==> config.mk <==
export PLATFORM = asap7
export DESIGN_NAME = ofdm_remove_cp_cfg
export DESIGN_NICKNAME = d
export VERILOG_FILES = /design/src/rtl/ofdm_remove_cp_cfg.sv
export SDC_FILE = /design/constraint.sdc
export NUM_CORES = 1
export LEC_CHECK = 0
export ABC_AREA = 0
export ABC_CLOCK_PERIOD_IN_PS = 2230
export BUFFER_PORTS_ARGS = -buffer_cell BUFx3_ASAP7_75t_R
export CORE_MARGIN = 0.5
export CORE_UTILIZATION = 65
export CORNER = BC
export CTS_BUF_LIST = BUFx4_ASAP7_75t_R
export DETAILED_ROUTE_END_ITERATION = 8
export HOLD_SLACK_MARGIN = 12.0
export PLACE_DENSITY = 0.88
export SLEW_MARGIN = 15
export SYNTH_ARGS = -nofsm -noshare
export SYNTH_HDL_FRONTEND = slang
export SYNTH_SLANG_ARGS = --single-unit
==> constraint.sdc <==
# times in ps, capacitances in fF
create_clock -name i_clk -period 2230 [get_ports i_clk]
set_input_delay 557.5 -clock i_clk [delete_from_list [all_inputs] [get_ports i_clk]]
set_output_delay 557.5 -clock i_clk [all_outputs]
set_load 2 [all_outputs]
==> src/rtl/ofdm_remove_cp_cfg.sv <==
// Runtime-configurable cyclic-prefix remover between frame sync and FFT.
// Ports: i_clk/i_reset, sample in (i_valid, in_data_i/q, i_frame_sync),
//   config (i_fft_log2, i_cp_len_first, i_cp_len_norm, i_cp_offset),
//   registered sample out (out_valid, out_data_i/q, o_sop, o_eop, o_sym_idx),
//   status (o_cp_removed comb, o_abort pulse, o_cfg_err sticky).
module ofdm_remove_cp_cfg #(
  parameter int DATA_SIZE     = 16,
  parameter int MAX_FFT_LOG2  = 12,
  parameter int CP_WIDTH      = 10,
  parameter int SYMS_PER_SLOT = 7
) (
  input  logic                 i_clk,
  input  logic                 i_reset,
  input  logic                 i_valid,
  input  logic [DATA_SIZE-1:0] in_data_i,
  input  logic [DATA_SIZE-1:0] in_data_q,
  input  logic                 i_frame_sync,
  input  logic [3:0]           i_fft_log2,
  input  logic [CP_WIDTH-1:0]  i_cp_len_first,
  input  logic [CP_WIDTH-1:0]  i_cp_len_norm,
  input  logic [CP_WIDTH-1:0]  i_cp_offset,
  output logic                 out_valid,
  output logic [DATA_SIZE-1:0] out_data_i,
  output logic [DATA_SIZE-1:0] out_data_q,
  output logic                 o_sop,
  output logic                 o_eop,
  output logic [7:0]           o_sym_idx,
  output logic                 o_cp_removed,
  output logic                 o_abort,
  output logic                 o_cfg_err
);

  localparam int SW = MAX_FFT_LOG2 + 1;
  localparam logic [3:0] LOG2_MIN = 4'd3;
  localparam logic [3:0] LOG2_MAX = 4'(MAX_FFT_LOG2);
  localparam logic [7:0] SYM_LAST = 8'(SYMS_PER_SLOT - 1);

  typedef enum logic [1:0] {
    IDLE,
    CP,
    DATA,
    ERR
  } state_t;

  function automatic logic [SW-1:0] fft_len(
    input logic [3:0] lg
  );
    return SW'(1) << lg;
  endfunction

  function automatic logic [SW-1:0] win_start(
    input logic [CP_WIDTH-1:0] cp,
    input logic [CP_WIDTH-1:0] off
  );
    return SW'(cp) - SW'(off);
  endfunction

  function automatic logic in_win(
    input logic [SW-1:0] pos,
    input logic [SW-1:0] st,
    input logic [SW-1:0] n
  );
    return (pos >= st) && (pos < st + n);
  endfunction

  state_t state, state_nxt;

  logic [SW-1:0]       s, s_nxt;
  logic [7:0]          sym, sym_nxt;
  logic [3:0]          log2_q;
  logic [CP_WIDTH-1:0] cpf_q;
  logic [CP_WIDTH-1:0] cpn_q;
  logic [CP_WIDTH-1:0] off_q;

  logic                sync;
  logic                legal;
  logic                run;
  logic [SW-1:0]       n_q;
  logic [SW-1:0]       n_in;
  logic [CP_WIDTH-1:0] cp_q;
  logic [SW-1:0]       st_q;
  logic [SW-1:0]       last_q;
  logic                wrap;
  logic [7:0]          sym_inc;
  logic [SW-1:0]       s_adv;
  logic [7:0]          sym_adv;
  logic [CP_WIDTH-1:0] cp_adv;
  logic [SW-1:0]       st_adv;
  logic [SW-1:0]       st_in;

  logic                fwd;
  logic                sop_c;
  logic                eop_c;
  logic [7:0]          sym_c;

  assign sync = i_valid & i_frame_sync;

  assign legal = (i_fft_log2 >= LOG2_MIN)
              && (i_fft_log2 <= LOG2_MAX)
              && (i_cp_offset <= i_cp_len_first)
              && (i_cp_offset <= i_cp_len_norm);

  assign run = (state == CP) || (state == DATA);

  assign n_q    = fft_len(log2_q);
  assign n_in   = fft_len(i_fft_log2);
  assign cp_q   = (sym == 8'd0) ? cpf_q : cpn_q;
  assign st_q   = win_start(cp_q, off_q);
  assign last_q = SW'(cp_q) + n_q - SW'(1);

  // Position of the sample after the current one, with symbol/slot wrap.
  assign wrap    = (s == last_q);
  assign sym_inc = (sym == SYM_LAST) ? 8'd0 : sym + 8'd1;
  assign s_adv   = wrap ? '0 : s + SW'(1);
  assign sym_adv = wrap ? sym_inc : sym;
  assign cp_adv  = (sym_adv == 8'd0) ? cpf_q : cpn_q;
  assign st_adv  = win_start(cp_adv, off_q);
  assign st_in   = win_start(i_cp_len_first, i_cp_offset);

  always_comb begin
    state_nxt = state;
    s_nxt     = s;
    sym_nxt   = sym;
    if (sync) begin
      // The sync sample is s=0 of symbol 0; N >= 8 so no wrap here.
      sym_nxt = 8'd0;
      if (legal) begin
        s_nxt     = SW'(1);
        state_nxt = in_win(SW'(1), st_in, n_in) ? DATA : CP;
      end else begin
        s_nxt     = '0;
        state_nxt = ERR;
      end
    end else if (i_valid && run) begin
      s_nxt     = s_adv;
      sym_nxt   = sym_adv;
      state_nxt = in_win(s_adv, st_adv, n_q) ? DATA : CP;
    end
  end

  // A sync sample is forwarded only when its symbol has no prefix left.
  assign fwd   = sync ? (legal && (i_cp_len_first == i_cp_offset))
                      : (i_valid && (state == DATA));
  assign sop_c = sync | (s == st_q);
  assign eop_c = !sync && (s == st_q + n_q - SW'(1));
  assign sym_c = sync ? 8'd0 : sym;

  assign o_cp_removed = fwd;

  always_ff @(posedge i_clk) begin
    if (i_reset) begin
      state      <= IDLE;
      s          <= '0;
      sym        <= '0;
      log2_q     <= '0;
      cpf_q      <= '0;
      cpn_q      <= '0;
      off_q      <= '0;
      o_cfg_err  <= 1'b0;
      out_valid  <= 1'b0;
      out_data_i <= '0;
      out_data_q <= '0;
      o_sop      <= 1'b0;
      o_eop      <= 1'b0;
      o_sym_idx  <= '0;
      o_abort    <= 1'b0;
    end else begin
      state <= state_nxt;
      s     <= s_nxt;
      sym   <= sym_nxt;
      if (sync) begin
        log2_q    <= i_fft_log2;
        cpf_q     <= i_cp_len_first;
        cpn_q     <= i_cp_len_norm;
        off_q     <= i_cp_offset;
        o_cfg_err <= !legal;
      end
      out_valid  <= fwd;
      out_data_i <= fwd ? in_data_i : '0;
      out_data_q <= fwd ? in_data_q : '0;
      o_sop      <= fwd & sop_c;
      o_eop      <= fwd & eop_c;
      o_sym_idx  <= fwd ? sym_c : 8'd0;
      // In DATA the pending position is inside the window: EOP not yet sent.
      o_abort    <= sync && (state == DATA);
    end
  end

endmodule

==> flow_metrics.py <==
metrics = {
    "detailed_routing": {
        "routed_wl_mm": 3.17,
        "vias": 11800,
        "wl_per_cell_um": 2.15,
        "drt_iter0_drc": 349,
        "viasPerCell": 7.98,
        "firstDrtPassIters": 4,
        "drc": 0,
        "ant_nets": 0,
    },
    "cells_and_area": {
        "drive_gt1_share_pct": 41.7,
        "post-route-cell-area_sq_um": 165,
        "multi_input_area_sq_um": 113,
        "fillers": 1225,
        "layout.cells.non_filler": 1474,
        "layout_commonest_cell": "INVx1",
        "post-route-util_pct": 69.8,
        "seq_area_sq_um": 29.7,
        "fin_nets": 1444,
        "layout_common_cells": "INVx1 (160), XNOR2x2 (124), BUFx3 (116)",
        "antennaDiodeCount": 0,
        "syn_to_final_growth_pct": 6.58,
    },
    "critical_path": {
        "start_kind": "input port",
        "critical_path_class": "in -> out",
        "reg2reg_slack_ps": 1143,
        "end_kind": "primary output",
        "crit_fanout": 35,
        "cp.required_ps": 1673,
        "cp_data_arrival_time_ps": 953,
    },
    "logic_synthesis": {
        "yosysSeqAreaShare_pct": 19.2,
        "synthCells": 1299,
        "synth-compound-area-share_pct": 21.3,
        "synth_area_per_cell_sq_um": 0.119,
        "synth_top_area_share_pct": 19.2,
        "synth_seq_cells": 102,
        "synthAdderAreaFrac_pct": 7.87,
        "synthFlopType": "DFFHQNx1",
        "synth_top_area_cell": "DFFHQNx1",
        "synthDistinctLibCells": 48,
        "synth-xor-area-share_pct": 16.3,
        "synthesis.nets": 1387,
        "yosys.area_share.simple_pct": 27.4,
        "synth_comb_area_leader": "simple AND/OR/NAND/NOR gates",
        "yosys_warnings": 1,
        "synth_area_leaders": "DFFHQNx1 (19%), XNOR2x2 (13%), MAJx2 (5.5%), NAND2x1 (5.0%), INVx1 (4.5%)",
        "syn_area_sq_um": 155,
        "async_flop_share_pct": 0,
    },
    "global_routing": {
        "grt_max_degree": 85,
        "grt_pass1_vias": 10400,
        "grt_pass1_wl_mm": 4.95,
        "gr-total-overflow": 0,
        "grtUsageTotal_pct": 14.1,
    },
    "timing": {
        "fmax_mhz": 662,
        "finalSetupTns_ps": 0,
        "period_share_pct": 67.7,
        "layout_min_cycle_time_ps": 1510,
        "finalSetupViolations": 0,
        "finalClockSkew_ps": 4.87,
        "final_max_slew_viol_count": 0,
        "slew_headroom_pct": 18.9,
        "hold_viol": 0,
        "rsz0062_at_grt": "false",
        "tightest_slew_ps": 260,
    },
    "clock_tree": {
        "postCtsHoldBufs": 0,
        "cts_buffer_depth": 2,
        "postCtsSetupBuffers": 0,
        "cts_made_buffers": 9,
        "cts_tree": "built",
        "cts_resized": 0,
        "clk_latency_ps": 53,
        "htreeDepth": 3,
        "clk_pin_slew_ps": 26,
        "clkSinkCount": 102,
        "cts_root_buf": "BUFx4",
    },
    "power": {
        "p_sw_share_pct": 36.8,
        "p_int_uw": 172,
        "vdd_ir_drop_max_uv": 572,
        "p_comb_share_pct": 58.2,
        "p_clk_share_pct": 14.5,
        "p_per_area_nw_per_um2": 1650,
        "p_leak_nw": 119,
        "share_seq_of_total_power_pct": 27.3,
        "fin_total_pwr_uw": 273,
        "power_switching_uw": 100,
    },
    "die": {
        "die-area_sq_um": 270,
        "die_x_um": 16.4,
        "num_io_pins": 116,
        "rows": 57,
        "die_h_um": 16.4,
        "coreArea_sq_um": 237,
        "start_util_pct": 65.5,
    },
    "job": {
        "cap_viol_max_count": 0,
    },
    "placement": {
        "place_congestion": 0.582,
        "dp.cells": 1459,
        "port_buffers": 115,
        "dpl_cell_area_sq_um": 163,
        "hpwl_mm": 2.56,
    },
    "outcome": {
        "outcome": "finished clean",
    },
    "min_path": {
        "hp-class": "reg -> reg",
    },
}
## logic make-up after synthesis
kind of cell               after synthesis
AOI/OAI and AO/OA                      274
xor gates and xnor gates               157
adders and majority gates               83
buffers and inverters                  231
DFF                                    102
and+or+nand+nor                        452
## final cells by class
type / instances / area share, %
Clock buffer: 9 / 0.556
Clock inverter: 6 / 0.750
Sequential cell: 102 / 18.0
Timing Repair Buffer: 116 / 6.14
Inverter: 161 / 4.27
Tap cell: 114 / 2.01
Multi-Input combinational cell: 966 / 68.3
## through the flow
| stage | hold WS (ps) | worst slack [ps] |
|---|---|---|
| finish | 40.3 | 720 |
| floorplan | 41.1 | 783 |
| detailed placement | 43.4 | 729 |
| global placement | 43.4 | 732 |
| global route | 43.4 | 707 |
| CTS | 40.7 | 728 |
## sequential cells by signal, indices dropped and copies added (netlist names)
register,cells
cpn_q,10
o_sop,1
off_q,10
out_valid,1
sym,8
log2_q,4
out_data_i,16
s,13
out_data_q,16
o_eop,1
o_sym_idx,8
cpf_q,10
o_cfg_err,1
state,2
o_abort,1
## synthesized netlist by cell type, types with 7 or more instances
cell,count
AND2x2,58
AND3x1,77
AND4x1,30
AND5x1,11
AO21x1,56
AO221x1,9
AO22x1,8
AO32x1,7
AOI21x1,19
AOI22x1,7
BUFx2,59
BUFx3,8
DFFHQNx1,102
FAx1,18
INVx1,161
MAJx2,65
NAND2x1,89
NAND3x1,14
NOR2x1,44
OA211x2,57
OA21x2,41
OAI21x1,23
OAI22x1,17
OR2x2,34
OR3x1,59
OR4x1,24
XNOR2x2,124
XOR2x2,31
## power groups by stage
stage	registers [mW]	clock network [mW]	logic (mW)
5_1_grt	0.0747	0.0413	0.164
6_report	0.0745	0.0395	0.159
3_5_place_dp	0.0772	0	0.158
4_1_cts	0.0744	0.0396	0.159
3_3_place_gp	0.0771	0	0.156
2_1_floorplan	0.0754	0	0.145
## routing by layer
metal / vias up / global-route usage (%) / wire, um
M5: 0 / 2.06 / 85
M3: 765 / 30.7 / 1650
M1: 4567 / - / -
M2: 6310 / 33.0 / 1120
M6: 0 / 0 / 0
M4: 114 / 2.46 / 314
M7: - / 0 / 0
## worst max-delay path, cell delays in order
cell,delay [ps]
BUFx3,11
INVx1,9
NAND2x1,12
FAx1,20
INVx1,15
FAx1,22
MAJx2,26
MAJx2,22
MAJx2,21
MAJx2,22
MAJx2,21
MAJx2,22
MAJx2,20
AND2x2,16
OR4x1,27
NOR2x1,11
INVx1,15
OAI21x1,11
BUFx3,28
BUFx3,25
## worst paths after layout
kind                                        start           end  cells past startpoint
worst max-delay path            i_cp_len_first[0]  o_cp_removed                     20
worst min-delay path                       sym[7]  o_sym_idx[7]                      1
worst max register to register             sym[5]      state[0]                     37
worst min register to register             sym[7]  o_sym_idx[7]                      1
(Power assumes the default switching activity.)
